File: src/rtl/ram_access_arbiter_if.sv
// ram_access_arbiter_if: request/acknowledge bus between the two requesters and the RAM arbiter
// Port A (instruction fetch, read-only): a_req, a_addr in; a_rdata, a_ack out.
// Port B (data access, read/write): b_req, b_we, b_addr, b_wdata in; b_rdata, b_ack out.
// master = requester side, slave = arbiter side.
interface ram_access_arbiter_if #(
    parameter int ADDR_WIDTH = 12,
    parameter int DATA_WIDTH = 32
);
    logic                  a_req;
    logic [ADDR_WIDTH-1:0] a_addr;
    logic [DATA_WIDTH-1:0] a_rdata;
    logic                  a_ack;
    logic                  b_req;
    logic                  b_we;
    logic [ADDR_WIDTH-1:0] b_addr;
    logic [DATA_WIDTH-1:0] b_wdata;
    logic [DATA_WIDTH-1:0] b_rdata;
    logic                  b_ack;
    modport master (
        output a_req, a_addr, b_req, b_we, b_addr, b_wdata,
        input  a_rdata, a_ack, b_rdata, b_ack
    );
    modport slave (
        input  a_req, a_addr, b_req, b_we, b_addr, b_wdata,
        output a_rdata, a_ack, b_rdata, b_ack
    );
endinterface

File: src/rtl/ram_access_arbiter.sv
// ram_access_arbiter: round-robin sharing of one async-read, load-strobe-write RAM between two ports
// clk, rst        : clock, synchronous active-high reset
// bus             : port A / port B request-acknowledge bus (slave side)
// busy            : high whenever a RAM access is in progress
// ram_address     : registered RAM word address
// ram_data_in     : registered RAM write data
// ram_load        : registered write strobe, RAM writes on its rising edge
// ram_data_out    : RAM asynchronous read data
module ram_access_arbiter #(
    parameter int ADDR_WIDTH = 12,
    parameter int DATA_WIDTH = 32
) (
    input  logic                  clk,
    input  logic                  rst,
    ram_access_arbiter_if.slave   bus,
    output logic                  busy,
    output logic [ADDR_WIDTH-1:0] ram_address,
    output logic [DATA_WIDTH-1:0] ram_data_in,
    output logic                  ram_load,
    input  logic [DATA_WIDTH-1:0] ram_data_out
);
    typedef enum logic [1:0] {IDLE, READ, WR_SETUP, WR_STROBE} state_t;
    state_t state, state_n;
    logic last_b, sel_b, grant_a, grant_b, elig_a, elig_b;
    // A port whose ack is high this cycle is not eligible, so a held request is not granted twice.
    always_comb begin
        elig_a  = state == IDLE && bus.a_req && !bus.a_ack;
        elig_b  = state == IDLE && bus.b_req && !bus.b_ack;
        grant_a = elig_a && (!elig_b || last_b);
        grant_b = elig_b && !grant_a;
        state_n = state == IDLE ? (grant_a ? READ : grant_b ? (bus.b_we ? WR_SETUP : READ) : IDLE) :
                  state == WR_SETUP ? WR_STROBE : IDLE;
    end
    always_ff @(posedge clk) begin
        if (rst) begin
            state       <= IDLE;
            last_b      <= 1'b1;
            sel_b       <= 1'b0;
            bus.a_ack   <= 1'b0;
            bus.b_ack   <= 1'b0;
            bus.a_rdata <= '0;
            bus.b_rdata <= '0;
            ram_address <= '0;
            ram_data_in <= '0;
            ram_load    <= 1'b0;
        end else begin
            state     <= state_n;
            bus.a_ack <= state == READ && !sel_b;
            bus.b_ack <= (state == READ && sel_b) || state == WR_STROBE;
            // Strobe rises one cycle after address/data settle and falls after exactly one cycle.
            ram_load  <= state == WR_SETUP;
            if (state == READ && !sel_b) bus.a_rdata <= ram_data_out;
            if (state == READ && sel_b) bus.b_rdata <= ram_data_out;
            if (grant_a || grant_b) begin
                ram_address <= grant_a ? bus.a_addr : bus.b_addr;
                sel_b       <= grant_b;
                last_b      <= grant_b;
            end
            if (grant_b && bus.b_we) ram_data_in <= bus.b_wdata;
        end
    end
    assign busy = state != IDLE;
endmodule
File: src/flat_wrapper.sv
// flat-port wrapper written by rule: the top's interface ports become plain ports
module ram_access_arbiter_flat 
#(
    parameter int ADDR_WIDTH = 12,
    parameter int DATA_WIDTH = 32
)
  (clk, rst, busy, ram_address, ram_data_in, ram_load, ram_data_out, bus_a_req, bus_a_addr, bus_b_req, bus_b_we, bus_b_addr, bus_b_wdata, bus_a_rdata, bus_a_ack, bus_b_rdata, bus_b_ack);
  ram_access_arbiter_if #(.ADDR_WIDTH(ADDR_WIDTH), .DATA_WIDTH(DATA_WIDTH)) bus_i ();
  input  logic clk;
  input  logic rst;
  output logic busy;
  output logic [ADDR_WIDTH-1:0] ram_address;
  output logic [DATA_WIDTH-1:0] ram_data_in;
  output logic ram_load;
  input  logic [DATA_WIDTH-1:0] ram_data_out;
  input wire logic [$bits(bus_i.a_req)-1:0] bus_a_req;
  input wire logic [$bits(bus_i.a_addr)-1:0] bus_a_addr;
  input wire logic [$bits(bus_i.b_req)-1:0] bus_b_req;
  input wire logic [$bits(bus_i.b_we)-1:0] bus_b_we;
  input wire logic [$bits(bus_i.b_addr)-1:0] bus_b_addr;
  input wire logic [$bits(bus_i.b_wdata)-1:0] bus_b_wdata;
  output wire logic [$bits(bus_i.a_rdata)-1:0] bus_a_rdata;
  output wire logic [$bits(bus_i.a_ack)-1:0] bus_a_ack;
  output wire logic [$bits(bus_i.b_rdata)-1:0] bus_b_rdata;
  output wire logic [$bits(bus_i.b_ack)-1:0] bus_b_ack;
  assign bus_i.a_req = bus_a_req;
  assign bus_i.a_addr = bus_a_addr;
  assign bus_i.b_req = bus_b_req;
  assign bus_i.b_we = bus_b_we;
  assign bus_i.b_addr = bus_b_addr;
  assign bus_i.b_wdata = bus_b_wdata;
  assign bus_a_rdata = bus_i.a_rdata;
  assign bus_a_ack = bus_i.a_ack;
  assign bus_b_rdata = bus_i.b_rdata;
  assign bus_b_ack = bus_i.b_ack;
  ram_access_arbiter #(.ADDR_WIDTH(ADDR_WIDTH), .DATA_WIDTH(DATA_WIDTH)) u_core (.clk(clk), .rst(rst), .bus(bus_i), .busy(busy), .ram_address(ram_address), .ram_data_in(ram_data_in), .ram_load(ram_load), .ram_data_out(ram_data_out));
endmodule
File: config.mk
export PLATFORM = ihp-sg13g2
export DESIGN_NAME = ram_access_arbiter_flat
export DESIGN_NICKNAME = d
export VERILOG_FILES = /design/src/rtl/ram_access_arbiter_if.sv /design/src/rtl/ram_access_arbiter.sv /design/src/flat_wrapper.sv
export SDC_FILE = /design/constraint.sdc
export NUM_CORES = 1
export LEC_CHECK = 0
export BUFFER_PORTS_ARGS = -buffer_cell sg13g2_buf_2
export CAP_MARGIN = 40
export CORE_MARGIN = 24
export CORE_UTILIZATION = 54
export DETAILED_ROUTE_END_ITERATION = 12
export PLACE_DENSITY_LB_ADDON = 0.25
export SYNTH_ARGS = -nofsm -noshare
export SYNTH_HDL_FRONTEND = slang
export SYNTH_SLANG_ARGS = --single-unit
File: constraint.sdc
create_clock -name clk -period 2 [get_ports clk]
set_clock_uncertainty 0.2 [all_clocks]
set_input_delay 0.4 -clock clk [delete_from_list [all_inputs] [get_ports clk]]
set_output_delay 0.4 -clock clk [all_outputs]
set_load 0.01 [all_outputs]
File: ihp-sg13g2_excerpts/config.mk
# From ihp-sg13g2/config.mk (excerpt)
# A value set with ?= is a default, which the design's own settings replace.
export DONT_USE_CELLS += \
sg13g2_lgcp_1 \
sg13g2_sighold \
sg13g2_slgcp_1 \
sg13g2_dfrbp_2
export IO_PLACER_V ?= Metal2
export IO_PLACER_H ?= Metal3
export CORE_MARGIN ?= 17.5
export PLACE_DENSITY ?= 0.65
export MIN_ROUTING_LAYER    ?= Metal2
export MAX_ROUTING_LAYER    ?= Metal5
File: ihp-sg13g2_excerpts/tech.lef
# From ihp-sg13g2/lef/sg13g2_tech.lef (excerpt)
LAYER Metal1
  TYPE ROUTING ;
  DIRECTION HORIZONTAL ;
  PITCH 0.42 ;
  WIDTH 0.16 ;
END Metal1
LAYER Metal2
  TYPE ROUTING ;
  DIRECTION VERTICAL ;
  PITCH 0.48 ;
  WIDTH 0.20 ;
END Metal2
LAYER Metal3
  TYPE ROUTING ;
  DIRECTION HORIZONTAL ;
  PITCH 0.42 ;
  WIDTH 0.20 ;
END Metal3
LAYER Metal4
  TYPE ROUTING ;
  DIRECTION VERTICAL ;
  PITCH 0.48 ;
  WIDTH 0.20 ;
END Metal4
LAYER Metal5
  TYPE ROUTING ;
  DIRECTION HORIZONTAL ;
  PITCH 0.42 ;
  WIDTH 0.20 ;
END Metal5
# From ihp-sg13g2/lef/sg13g2_stdcell.lef (excerpt)
SITE CoreSite
  CLASS CORE ;
  SIZE 0.48 BY 3.78 ;
END CoreSite
File: ihp-sg13g2_excerpts/setRC.tcl
# From ihp-sg13g2/setRC.tcl (excerpt)
# Resistance in kohm and capacitance in pF, per um of wire. Final timing uses extracted values instead.
set_layer_rc -layer Metal2 -resistance 2.53519E-03 -capacitance 1.69121E-04
set_layer_rc -layer Metal3 -resistance 1.54329E-03 -capacitance 1.82832E-04
set_layer_rc -layer Metal4 -resistance 6.31424E-04 -capacitance 1.66454E-04
set_layer_rc -layer Metal5 -resistance 6.84051E-04 -capacitance 8.57431E-05
set_wire_rc -signal -resistance 2.07259E-03 -capacitance 1.73072E-04
set_wire_rc -clock -resistance 2.48603E-03 -capacitance 1.44812E-04
File: ihp-sg13g2_excerpts/cells.lib
/* An excerpt, not the whole library; the values are those that the flow read. Cells: for some kinds
   of gate, the type with the most total area after synthesis of run 1. Some cells of the worst
   setup path after layout of run 1 are included. Delay tables are given for some arcs of that path,
   cut to the rows and columns near its slews and loads. Further tables are examples, with their
   first few index points only. Everything else is left out. */
/* ihp-sg13g2/lib/sg13g2_stdcell_typ_1p20V_25C.lib */
library (sg13g2_stdcell_typ_1p20V_25C) {
  delay_model : table_lookup;
  capacitive_load_unit (1,pf);
  leakage_power_unit : "1pW";
  time_unit : "1ns";
  voltage_unit : "1V";
  input_threshold_pct_fall : 50;
  input_threshold_pct_rise : 50;
  nom_temperature : 25;
  nom_voltage : 1.2;
  output_threshold_pct_fall : 50;
  output_threshold_pct_rise : 50;
  slew_lower_threshold_pct_fall : 20;
  slew_lower_threshold_pct_rise : 20;
  slew_upper_threshold_pct_fall : 80;
  slew_upper_threshold_pct_rise : 80;
  operating_conditions (sg13g2_stdcell_typ_1p20V_25C) {
    process : 1;
    temperature : 25;
    voltage : 1.2;
  }
  power_lut_template (POWER_7x7ds1) {
    variable_1 : input_transition_time;
    variable_2 : total_output_net_capacitance;
  }
  lu_table_template (TIMING_DELAY_7x7ds1) {
    variable_1 : input_net_transition;
    variable_2 : total_output_net_capacitance;
  }
  power_lut_template (passive_POWER_7x1ds1) {
    variable_1 : input_transition_time;
  }
  cell (sg13g2_a21oi_1) {
    area : 9.072;
    cell_leakage_power : 114.477;
    pin (Y) {
      direction : "output";
      function : "!((A1*A2)+B1)";
      timing () {
        related_pin : "A1";
        timing_sense : negative_unate;
        timing_type : combinational;
        cell_rise (TIMING_DELAY_7x7ds1) {
          index_1 ("0.0186, 0.0966, 0.174");
          index_2 ("0.001, 0.0234");
          values ( \
            "0.0469102, 0.178703", \
            "0.0726478, 0.211162", \
            "0.0867366, 0.238452" \
          );
        }
      }
    }
    pin (A1) {
      direction : "input";
      capacitance : 0.00301392;
    }
    pin (A2) {
      direction : "input";
      capacitance : 0.00304949;
    }
    pin (B1) {
      direction : "input";
      capacitance : 0.00287829;
    }
  }
  cell (sg13g2_buf_1) {
    area : 7.2576;
    pin (X) {
      direction : "output";
      function : "A";
      timing () {
        related_pin : "A";
        timing_sense : positive_unate;
        timing_type : combinational;
        cell_rise (TIMING_DELAY_7x7ds1) {
          index_1 ("0.0186, 0.0966, 0.174");
          index_2 ("0.001, 0.0234, 0.039");
          values ( \
            "0.0497009, 0.115315, 0.158891", \
            "0.0829743, 0.149228, 0.192875", \
            "0.103788, 0.170779, 0.214343" \
          );
        }
      }
    }
    pin (A) {
      direction : "input";
      capacitance : 0.00226339;
    }
  }
  cell (sg13g2_dfrbpq_1) {
    area : 48.9888;
    cell_leakage_power : 510.516;
    pin (Q) {
      direction : "output";
      function : "IQ";
      timing () {
        related_pin : "CLK";
        timing_sense : non_unate;
        timing_type : rising_edge;
        cell_fall (TIMING_DELAY_7x7ds1) {
          index_1 ("0.0186, 0.0966");
          index_2 ("0.0234, 0.039, 0.0648");
          values ( \
            "0.209118, 0.243731, 0.300859", \
            "0.246853, 0.281603, 0.338701" \
          );
        }
      }
    }
    pin (CLK) {
      direction : "input";
      capacitance : 0.00276968;
      internal_power () {
        rise_power (passive_POWER_7x1ds1) {
          index_1 ("0.0186, 0.0966");
          values ( \
            "0.0110468, 0.0106605" \
          );
        }
      }
    }
    pin (D) {
      direction : "input";
      capacitance : 0.00141962;
    }
    pin (RESET_B) {
      direction : "input";
      capacitance : 0.00508666;
    }
    ff (IQ,IQN) {
      clear : "RESET_B'";
      clocked_on : "CLK";
      next_state : "D";
    }
  }
  cell (sg13g2_nand2_1) {
    area : 7.2576;
    cell_leakage_power : 81.2456;
    pin (Y) {
      direction : "output";
      function : "!(A*B)";
      internal_power () {
        related_pin : "B";
        rise_power (POWER_7x7ds1) {
          index_1 ("0.0186, 0.0966");
          index_2 ("0.001, 0.0234, 0.039");
          values ( \
            "0.00191815, 0.00206323, 0.00203896", \
            "0.00176814, 0.00192937, 0.00193448" \
          );
        }
      }
    }
    pin (A) {
      direction : "input";
      capacitance : 0.00288593;
    }
    pin (B) {
      direction : "input";
      capacitance : 0.00297812;
    }
  }
  cell (sg13g2_nor2_2) {
    area : 10.8864;
    pin (Y) {
      direction : "output";
      function : "!(A+B)";
      timing () {
        related_pin : "A";
        timing_sense : negative_unate;
        timing_type : combinational;
        cell_rise (TIMING_DELAY_7x7ds1) {
          index_1 ("0.0186, 0.0966, 0.174");
          index_2 ("0.001, 0.0234");
          values ( \
            "0.0393946, 0.106203", \
            "0.0627281, 0.136898", \
            "0.0745904, 0.16073" \
          );
        }
      }
    }
    pin (A) {
      direction : "input";
      capacitance : 0.00580332;
    }
    pin (B) {
      direction : "input";
      capacitance : 0.00560432;
    }
  }
}
# Word level (Yosys, flattened, before mapping)
# Index checks and enable logic that the tools add are counted.
[word_totals]
reg_bits = 115
output_inout_bits = 112
elab_cells = 38
[classes]
n_eq_ne = 3
n_mux = 6
reduce_logical = 19
[ops]
columns = ["op", "count"]
rows = [
  ["$mux W12", 1],
  ["$mux W2", 5],
  ["$logic_and A1 B1 Y1", 9],
  ["$logic_not A1 Y1", 5],
  ["$eq A2 B2 Y1 const B", 2],
  ["$logic_or A1 B1 Y1", 3],
  ["$eq A2 B1 Y1 const B", 1],
  ["$logic_not A2 Y1", 1],
  ["$reduce_bool A2 Y1", 1],
]

# Depth between registers and ports, before layout
# Gate-level depths: netlist of run 1.
[logic_depth]
ltp_word = 11
mapped_depth = 7
depth_no_buf = 5

# Least setup slack after synthesis of run 1
# OpenSTA, ideal clock, no wires.
[synth_path]
path_kind = "input -> register"
from = "input bus_a_req"
to = "register u_core.ram_data_in[30]"
setup_time_ps = 127
arrival_time_ps = 1064
required_time_ps = 1673
setup_slack_ps = 609
path_stages = 7
path_buffers = 2
path_cell_list = "inv_1 or4_1 and3_2 buf_16 buf_16 nand2b_1 a21oi_2"
[synth_between]
elab_chain_len = 6
[synth_lines]
columns = ["element", "line_no", "text"]
rows = [
  ["from (decl)", "flat_wrapper.sv:16", "input wire logic [$bits(bus_i.a_req)-1:0] bus_a_req;"],
  ["$logic_and A1 B1 Y1 (2 in a row)", "ram_access_arbiter.sv:27", "elig_a = state == IDLE && bus.a_req && !bus.a_ack;"],
  ["$logic_and A1 B1 Y1", "ram_access_arbiter.sv:29", "grant_a = elig_a && (!elig_b || last_b);"],
  ["$logic_not A1 Y1", "ram_access_arbiter.sv:30", "grant_b = elig_b && !grant_a;"],
  ["$logic_and A1 B1 Y1", "ram_access_arbiter.sv:30", ""],
  ["$logic_and A1 B1 Y1", "ram_access_arbiter.sv:59", "if (grant_b && bus.b_we) ram_data_in <= bus.b_wdata;"],
  ["to (signal assigned)", "ram_access_arbiter.sv:59", ""],
  ["to (decl)", "ram_access_arbiter.sv:18", "output logic [DATA_WIDTH-1:0] ram_data_in,"],
]
# Every way passes these cells.
# A chain may end at the register's enable or synchronous reset.

# Worst setup path after layout of run 1
[layout_path]
from = "register u_core.state[0]"
to = "register u_core.ram_data_in[14]"
[layout_between]
elab_chain_len = 9
[layout_lines]
columns = ["element", "line_no", "text"]
rows = [
  ["from (decl)", "ram_access_arbiter.sv:23", "state_t state, state_n;"],
  ["from (signal assigned)", "ram_access_arbiter.sv:47", "state <= state_n;"],
  ["$logic_not A2 Y1 (*)", "ram_access_arbiter.sv:27, ram_access_arbiter.sv:28", ""],
  ["$logic_and A1 B1 Y1 (2 in a row)", "ram_access_arbiter.sv:28", "elig_b = state == IDLE && bus.b_req && !bus.b_ack;"],
  ["$logic_not A1 Y1", "ram_access_arbiter.sv:29", ""],
  ["$logic_or A1 B1 Y1", "ram_access_arbiter.sv:29", ""],
  ["$logic_and A1 B1 Y1", "ram_access_arbiter.sv:29", ""],
  ["$logic_not A1 Y1", "ram_access_arbiter.sv:30", ""],
  ["$logic_and A1 B1 Y1 (*)", "ram_access_arbiter.sv:30", ""],
  ["$logic_and A1 B1 Y1 (*)", "ram_access_arbiter.sv:59", ""],
]
# Mark *: on every way between the ends. The rest lies on a longest branch, timed or not.

# Use of the excerpt's cells after synthesis of run 1
[synth_cell_usage]
columns = ["cell_type", "count", "area_um2"]
rows = [
  ["dfrbpq_1", 115, 5633.7],
  ["nand2_1", 163, 1183.0],
  ["a21oi_1", 94, 852.8],
  ["buf_1", 28, 203.2],
  ["nor2_2", 1, 10.9],
  ["types not in the excerpt (19)", 124, 1433.4],
  ["total", 525, 9316.9],
]

# Cell delays on the worst setup path of the routed design of run 1
# Extracted parasitics: loads include the wires, and delays are computed at the effective capacitance, not at the whole load.
[layout_launch]
path_kind = "register -> register"
launch_clk_at_ns = 0.4103
[layout_arcs]
columns = ["cell_type", "arc", "edges", "input_wire_delay_ns", "in_slew_ns", "output_load_pF", "arc_delay_ns"]
rows = [
  ["dfrbpq_1", "CLK -> Q", "rise -> fall", 0.0000, 0.0340, 0.0296, 0.2298],
  ["or2_2", "B -> X", "fall -> fall", 0.0005, 0.0962, 0.0202, 0.1813],
  ["nor2_2", "A -> Y", "fall -> rise", 0.0001, 0.0574, 0.0229, 0.1196],
  ["and3_2", "C -> X", "rise -> rise", 0.0003, 0.1137, 0.0397, 0.2349],
  ["buf_2", "A -> X", "rise -> rise", 0.0010, 0.1059, 0.0296, 0.1408],
  ["buf_1", "A -> X", "rise -> rise", 0.0002, 0.0712, 0.0193, 0.1261],
  ["nand2_1", "B -> Y", "rise -> fall", 0.0001, 0.0866, 0.0040, 0.0702],
  ["a21oi_1", "A1 -> Y", "fall -> rise", 0.0000, 0.0408, 0.0047, 0.0764],
  ["dlygate4sd3_1", "A -> X", "rise -> rise", 0.0000, 0.0727, 0.0087, 0.3999],
]
[layout_capture]
arrival_time_ns = 1.9918
required_time_ns = 2.0933
setup_slack_ns = 0.1015

==> results of run 1 <==
-- state kept, by name, indices dropped and copies added, names as in the netlist --
| signal | count |
|---|---|
| u_core.ram_data_in | 32 |
| u_core.last_b | 1 |
| u_core.bus.b_rdata | 32 |
| u_core.bus.a_ack | 1 |
| u_core.ram_load | 1 |
| u_core.ram_address | 12 |
| u_core.bus.b_ack | 1 |
| u_core.bus.a_rdata | 32 |
| u_core.state | 2 |
| u_core.sel_b | 1 |
-- critical path, cell delays in order (launching register included) --
cell and delay (ps):
dfrbpq_1 230, or2_2 180, nor2_2 120, and3_2 230, buf_2 140, buf_1 130, nand2_1 70, a21oi_1 80
dlygate4sd3_1 400
-- metal layers --
layer | up-vias | wire length, um | track usage | part of all wire
Metal5 | - | 2 | 0 | 0.000075
Metal2 | 2446 | 15200 | 0.309 | 0.57
Metal3 | 186 | 10100 | 0.148 | 0.38
Metal4 | 2 | 1240 | 0.00641 | 0.047
Metal1 | 2613 | - | - | -
-- cell usage after synthesis --
master	instances
buf_1	28
or2_1	1
nor2_2	1
a21oi_1	94
or4_1	1
and2_1	2
buf_16	3
nand3_1	1
o21ai_1	26
a21oi_2	17
and3_2	1
nor3_2	1
nor2_1	4
nand2_1	163
nand3b_1	12
and3_1	1
tiehi	1
nor3_1	1
nand2b_1	35
or2_2	1
inv_1	6
buf_2	5
dfrbpq_1	115
buf_8	5
-- kinds of logic after synthesis --
| kind of cell | Yosys count | share of synthesized area |
|---|---|---|
| AO/OA/AOI/OAI | 137 | 0.143 |
| flip-flops | 115 | 0.605 |
| AND/OR/NAND/NOR | 225 | 0.194 |
| other | 1 | 0.000779 |
| buffers and inverters | 47 | 0.0574 |
-- layout make-up --
cell class	instances	area share
inverters	6	0.00234
flip-flops and latches	115	0.404
repair buffers	327	0.242
clock inverters	13	0.00508
multi-input cells	362	0.225
tie cells	115	0.0599
clock buffers	49	0.0614
-- per-stage QoR --
stage,area (um2),util,instances
CTS,13900,0.826,985
finish,13900,0.828,987
detailed placement,11900,0.706,856
global route,13900,0.828,987
floorplan,10100,-,639
global placement,11900,0.706,856
-- worst paths after layout --
kind	endpoint	slack [ps]
min	u_core.ram_address[2]$_SDFFE_PP0P_	20
max reg2reg	u_core.ram_data_in[14]$_SDFFE_PP0P_	100
max	u_core.ram_data_in[14]$_SDFFE_PP0P_	100
min reg2reg	u_core.bus.a_rdata[13]$_SDFFE_PP0P_	100
-- power breakdown --
group	total [mW]	switching (mW)	internal (mW)
Sequential	3.37	0.0578	3.31
Combinational	0.680	0.362	0.318
Clock	1.92	0.718	1.20
-- timing repair --
action	in CTS	in global routing
gates resized for setup	0	1
hold buffers	67	2
endpoints found under the setup margin	0	1
hold endpoints to repair	95	2
setup buffers	0	0
==> flow_metrics.tcl, run 1 <==
set metrics [dict create \
    p_per_area_mw_per_mm2 428 \
    rows 34 \
    drv_fanout 1 \
    worst_pin_slew_ps 372 \
    fin_crit_ps 1900 \
    core-area_mm2 0.0168 \
    cts.sinks 115 \
    crit_fanout 8 \
    port_buffers 204 \
    period_share 0.949 \
    drv_cap 0 \
    crit_type "reg2reg" \
    avgViaCountPerCell 5.32 \
    drt_pass1_iterations 4 \
    clk_latency_ps 420 \
    wl_per_cell_um 26.9 \
    io_pins 205 \
    cp.arrival_ps 1990 \
    hold_depth 3 \
    die_w_um 179 \
    syn_area_mm2 0.00932 \
    cts_buffers 49 \
    slew_violations 0 \
    ys_seq_elements 115 \
    grt.overflow.total 0 \
    violations "fanout limit" \
    drt_iter0_drc 257 \
    cts_root_buf "buf_4" \
    syn_area_per_cell_um2 17.7 \
    via_count 5247 \
    fillers 616 \
    power.leakage_nw 296 \
    tap_cells 0 \
    ys_seq_area_frac 0.605 \
    worstPathRequired_ps 2090 \
    worstHoldStart "bus_b_addr[2]" \
    power.total_mw 5.97 \
    drive_gt1_frac 0.280 \
    ys_types 24 \
    cp-start-kind "flip-flop" \
    wirelength_mm 26.5 \
    critical_path.startpoint "u_core.state[0]$_SDFF_PP0_" \
    grt_pass1_vias 5263 \
    end_kind "flip-flop" \
    grt_use_total 0.111 \
    area_delta_synth_final_pct 49.6 \
    antenna_cells 0 \
    drc 0 \
    multi_input_area_mm2 0.00314 \
    htree_levels 5 \
    detailedPlace.worstSlack_ps 285 \
    hold_viol_final 0 \
    postSynthCellCount 525 \
    fin_hold_ws_ps 17.0 \
    regArea_mm2 0.00563 \
    final_common_cell "buf_2" \
    setup_viol 0 \
    cts_tree "built" \
    die_h_um 179 \
    dieArea_mm2 0.0322 \
    vdd_drop_max_v 0.00749 \
    clock_path_buffers 3 \
    synth_top_area_cell "dfrbpq_1" \
    max_freq_ghz 0.527 \
    synthTopCellsByArea "dfrbpq_1, nand2_1, a21oi_1" \
    r2r_start "u_core.state[0]$_SDFF_PP0_" \
    grt_first_pass_wirelength_mm 39.1 \
    initial_core_util 0.553 \
    setup_slack_ps 101 \
    path_clk_slew_ps 40 \
    gp_congestion 0.577 \
    ant_nets 0 \
    hpwl_mm 18.4 \
    fin_tns_setup_ps 0 \
    reg2reg_depth 8 \
    timing.slew.headroom 0.852 \
    grt_antenna_before_repair 0 \
    synth_top_cell_area_share 0.605 \
    status "finished, violations left" \
    hold_class "in2reg" \
    yosysWarnings 1 \
    fin_nets 1069 \
    final_cell_mix "buf_2, nand2_1, dfrbpq_1, tiehi, a21oi_1" \
    rsz0062_at_grt "false" \
    grt_max_degree 17 \
]
No activity file was read; power rests on OpenSTA's default activity.
==> run 2: changes to the inputs <==
==> constraint.sdc (replaced) <==
create_clock -name clk -period 2 [get_ports clk]
set_clock_uncertainty 0.2 [all_clocks]
set_input_delay 0.1 -clock clk [delete_from_list [all_inputs] [get_ports clk]]
set_output_delay 0.1 -clock clk [all_outputs]
set_load 0.01 [all_outputs]
==> flow_metrics.tcl, run 2 (same netlist as run 1, synthesis figures left out) <==
set metrics [dict create \
    final_common_cell "buf_2" \
    cp-start-kind "flip-flop" \
    initial_core_util 0.553 \
    drv_fanout 1 \
    worstPathRequired_ps 2100 \
    dieArea_mm2 0.0322 \
    crit_chain "or2_2, nor2_2, and3_2, buf_1, buf_2, nand2_1, a21oi_1, dlygate4sd3_1" \
    core-area_mm2 0.0168 \
    grt_max_degree 17 \
    violations "fanout limit" \
    clk_latency_ps 420 \
    tap_cells 0 \
    hold_viol_final 0 \
    area_delta_synth_final_pct 56.4 \
    port_buffers 204 \
    fin_nets 1106 \
    fin_crit_ps 1950 \
    largestRegisters "u_core.bus.a_rdata x32, u_core.bus.b_rdata x32, u_core.ram_data_in x32" \
    clock_path_buffers 3 \
    path_clk_slew_ps 40 \
    end_kind "flip-flop" \
    wl_per_cell_um 27.9 \
    crit_fanout 8 \
    drc 0 \
    use_metal2 0.340 \
    wl_metal4_mm 1.77 \
    grt_use_total 0.120 \
    grt-busiest-layer "Metal2" \
    avgViaCountPerCell 5.44 \
    crit_type "reg2reg" \
    setup_viol 0 \
    cts_root_buf "buf_4" \
    detailedPlace.worstSlack_ps 409 \
    cts_tree "built" \
    die_h_um 179 \
    ant_nets 0 \
    drt_iter0_drc 450 \
    fin_util 0.865 \
    grt_util_metal4 0.00897 \
    drv_cap 0 \
    htree_levels 5 \
    slew_violations 0 \
    hpwl_mm 18.4 \
    max_freq_ghz 0.512 \
    post-place-cells 852 \
    timing.slew.headroom 0.835 \
    drt_pass1_iterations 5 \
    metal3_usage 0.154 \
    layout.cells.non_filler 1024 \
    cp.arrival_ps 2050 \
    p_per_area_mw_per_mm2 419 \
    dr_wl_metal3_mm 10.7 \
    power.total_mw 6.10 \
    via_count 5569 \
    cp.buffers_inverters 3 \
    worst_pin_slew_ps 414 \
    dpl_cell_area_mm2 0.0119 \
    antenna_cells 0 \
    rows 34 \
    final_cell_mix "buf_2, nand2_1, dfrbpq_1, tiehi, dlygate4sd3_1" \
    cts.sinks 115 \
    io_pins 205 \
    cp_slowest_stage_delay_ps 400 \
    finish.instance_area_mm2 0.0146 \
    status "finished, violations left" \
    critical-path-top-delay-family "buffers and inverters" \
    die_w_um 179 \
    gp_congestion 0.581 \
    fin_hold_ws_ps 34.6 \
    period_share 0.976 \
    wirelength_metal2_mm 16.0 \
    hold_class "in2reg" \
    power.leakage_nw 281 \
    cpMaxStageDelayCell "dlygate4sd3_1" \
    setup_slack_ps 47.9 \
    wirelength_mm 28.5 \
    grt_antenna_before_repair 0 \
    cts_buffers 49 \
    grt_first_pass_wirelength_mm 42.3 \
    fillers 522 \
    fin_tns_setup_ps 0 \
    vdd_drop_max_v 0.00827 \
    grt.overflow.total 0 \
    grt_pass1_vias 5547 \
    drive_gt1_frac 0.273 \
]
==> run 2: changes by cell type in the layout (fill, tap and decap cells not counted) <==
cell / change
buf_1: -5
dlygate4sd3_1: +39
buf_2: +3
and2_1: -1
and2_2: +1
==> run 2: final cells by class <==
class / instances / area (um2) / area share
clock buffers: 49 / 856 / 0.0588
clock inverters: 13 / 70.8 / 0.00486
inverters: 6 / 32.7 / 0.00224
multi-input cells: 362 / 3140 / 0.216
flip-flops and latches: 115 / 5630 / 0.387
tie cells: 115 / 835 / 0.0573
repair buffers: 364 / 4000 / 0.275
==> run 2: worst paths after layout <==
path	startpoint	cells past startpoint	to	slack, ps
setup / recovery	u_core.state[0]$_SDFF_PP0_	8	u_core.ram_data_in[14]$_SDFFE_PP0P_	50
hold / removal	bus_b_wdata[8]	4	u_core.ram_data_in[8]$_SDFFE_PP0P_	30
setup reg to reg	u_core.state[0]$_SDFF_PP0_	8	u_core.ram_data_in[14]$_SDFFE_PP0P_	50
hold reg to reg	u_core.bus.b_rdata[19]$_SDFFE_PP0P_	2	u_core.bus.b_rdata[19]$_SDFFE_PP0P_	100
==> run 2: metal layers <==
layer | up-vias | part of all wire
Metal2 | 2624 | 0.56
Metal3 | 259 | 0.38
Metal5 | - | 0
Metal1 | 2686 | -
Metal4 | 0 | 0.062
==> run 2: timing repair <==
action,CTS,global route
hold buffers,108,0
endpoints found under the setup margin,0,9
endpoints found under the hold margin,114,0
setup buffers,0,2
resized for setup,0,5
==> run 2: power breakdown <==
group | internal [mW] | switching (mW)
combinational | 0.389 | 0.388
clock | 1.21 | 0.752
sequential | 3.31 | 0.0605
==> run 2: worst reg2reg max path, stage delays in order (launching register included) <==
cell and delay [ps]:
dfrbpq_1 220, or2_2 180, nor2_2 130, and3_2 190, buf_1 150, buf_2 160
nand2_1 100, a21oi_1 90, dlygate4sd3_1 400
==> run 3: changes to the inputs <==
CAP_MARGIN = 20   (was 40)
RECOVER_POWER = 50   (was default)
==> flow_metrics.tcl, run 3 (same netlist as run 1, synthesis figures left out) <==
set metrics [dict create \
    worstPathRequired_ps 2090 \
    grt_pass1_vias 5547 \
    crit_type "reg2reg" \
    wl_per_cell_um 27.7 \
    multi_input_area_mm2 0.00314 \
    final_cell_mix "nand2_1, buf_1, dfrbpq_1, tiehi, dlygate4sd3_1" \
    drt_pass1_iterations 4 \
    hold_viol_final 0 \
    drv_fanout 1 \
    setup_slack_ps 51.9 \
    power.leakage_nw 275 \
    end_kind "flip-flop" \
    cts.sinks 115 \
    die_h_um 179 \
    fin_nets 1106 \
    power.total_mw 6.07 \
    rows 34 \
    area_delta_synth_final_pct 54.2 \
    ant_nets 0 \
    grt_use_total 0.120 \
    fin_crit_ps 1950 \
    die_w_um 179 \
    cp-start-kind "flip-flop" \
    gp_congestion 0.581 \
    period_share 0.974 \
    drt_iter0_drc 372 \
    clk_latency_ps 420 \
    via_count 5557 \
    dieArea_mm2 0.0322 \
    status "finished, violations left" \
    fillers 591 \
    max_freq_ghz 0.513 \
    wl_metal4_mm 1.81 \
    worst_pin_slew_ps 405 \
    grt_antenna_before_repair 0 \
    regArea_mm2 0.00563 \
    wirelength_metal2_mm 15.9 \
    cts_root_buf "buf_4" \
    final_common_cell "nand2_1" \
    avgViaCountPerCell 5.43 \
    drv_cap 0 \
    dr_wl_metal3_mm 10.7 \
    slew_violations 0 \
    wirelength_mm 28.4 \
    fin_hold_ws_ps 36.8 \
    initial_core_util 0.553 \
    setup_viol 0 \
    drive_gt1_frac 0.165 \
    hpwl_mm 18.4 \
    fin_util 0.853 \
    grt_first_pass_wirelength_mm 42.3 \
    grt.overflow.total 0 \
    p_per_area_mw_per_mm2 422 \
    vdd_drop_max_v 0.00811 \
    core-area_mm2 0.0168 \
    crit_fanout 8 \
    tap_cells 0 \
    cp.arrival_ps 2040 \
    largestRegisters "u_core.bus.a_rdata x32, u_core.bus.b_rdata x32, u_core.ram_data_in x32" \
    antenna_cells 0 \
    htree_levels 5 \
    drc 0 \
    io_pins 205 \
    violations "fanout limit" \
    fin_tns_setup_ps 0 \
    grt_max_degree 17 \
    port_buffers 204 \
    path_clk_slew_ps 40 \
    hold_class "in2reg" \
    detailedPlace.worstSlack_ps 409 \
    cts_buffers 49 \
    timing.slew.headroom 0.838 \
    clock_path_buffers 3 \
    cts_tree "built" \
]
-- run 3: cell types whose count changed in the layout (fill, tap and decap cells not counted) --
cell	delta
buf_1	+111
buf_2	-111
-- run 3: through the flow --
step / area (um2) / cells
finish: 14400 / 1024
global route: 14400 / 1024
CTS: 14500 / 1022
detailed placement: 11900 / 852
global placement: 11900 / 852
floorplan: 10100 / 639
-- run 3: final timing paths --
check | slack [ps] | end | startpoint | cells after the start
setup / recovery | 50 | u_core.ram_data_in[14]$_SDFFE_PP0P_ | u_core.state[0]$_SDFF_PP0_ | 8
hold / removal | 40 | u_core.ram_data_in[8]$_SDFFE_PP0P_ | bus_b_wdata[8] | 4
setup reg to reg | 50 | u_core.ram_data_in[14]$_SDFFE_PP0P_ | u_core.state[0]$_SDFF_PP0_ | 8
hold reg to reg | 100 | u_core.bus.b_rdata[19]$_SDFFE_PP0P_ | u_core.bus.b_rdata[19]$_SDFFE_PP0P_ | 2
-- run 3: cell type report --
class                      instances  share of cell area
clock inverter                    13             0.00492
timing repair buffer             364               0.264
inverter                           6             0.00227
multi-input combinational        362               0.219
sequential                       115               0.392
tie                              115              0.0581
clock buffer                      49              0.0596
-- run 3: per-layer routing --
| metal | vias up | global-route usage | part of all wire |
|---|---|---|---|
| Metal1 | 2683 | - | - |
| Metal2 | 2627 | 0.340 | 0.56 |
| Metal3 | 247 | 0.154 | 0.38 |
| Metal4 | 0 | 0.00897 | 0.064 |
| Metal5 | - | 0 | 0 |
-- run 3: report_power, final --
group / internal (mW) / switching [mW]
sequential: 3.31 / 0.0586
combinational: 0.361 / 0.386
clock: 1.20 / 0.749
total: 4.88 / 1.19
-- run 3: critical path, stage by stage (launching register included) --
cell	delay [ps]
dfrbpq_1	220
or2_2	180
nor2_2	130
and3_2	190
buf_1	150
buf_2	160
nand2_1	100
a21oi_1	90
dlygate4sd3_1	400
-- run 3: what timing repair did --
action | 4_1_cts | 5_1_grt
setup endpoints to repair | 0 | 9
endpoints found under the hold margin | 114 | 0
setup buffers | 0 | 2
hold buffers | 108 | 0
resized for setup | 0 | 5
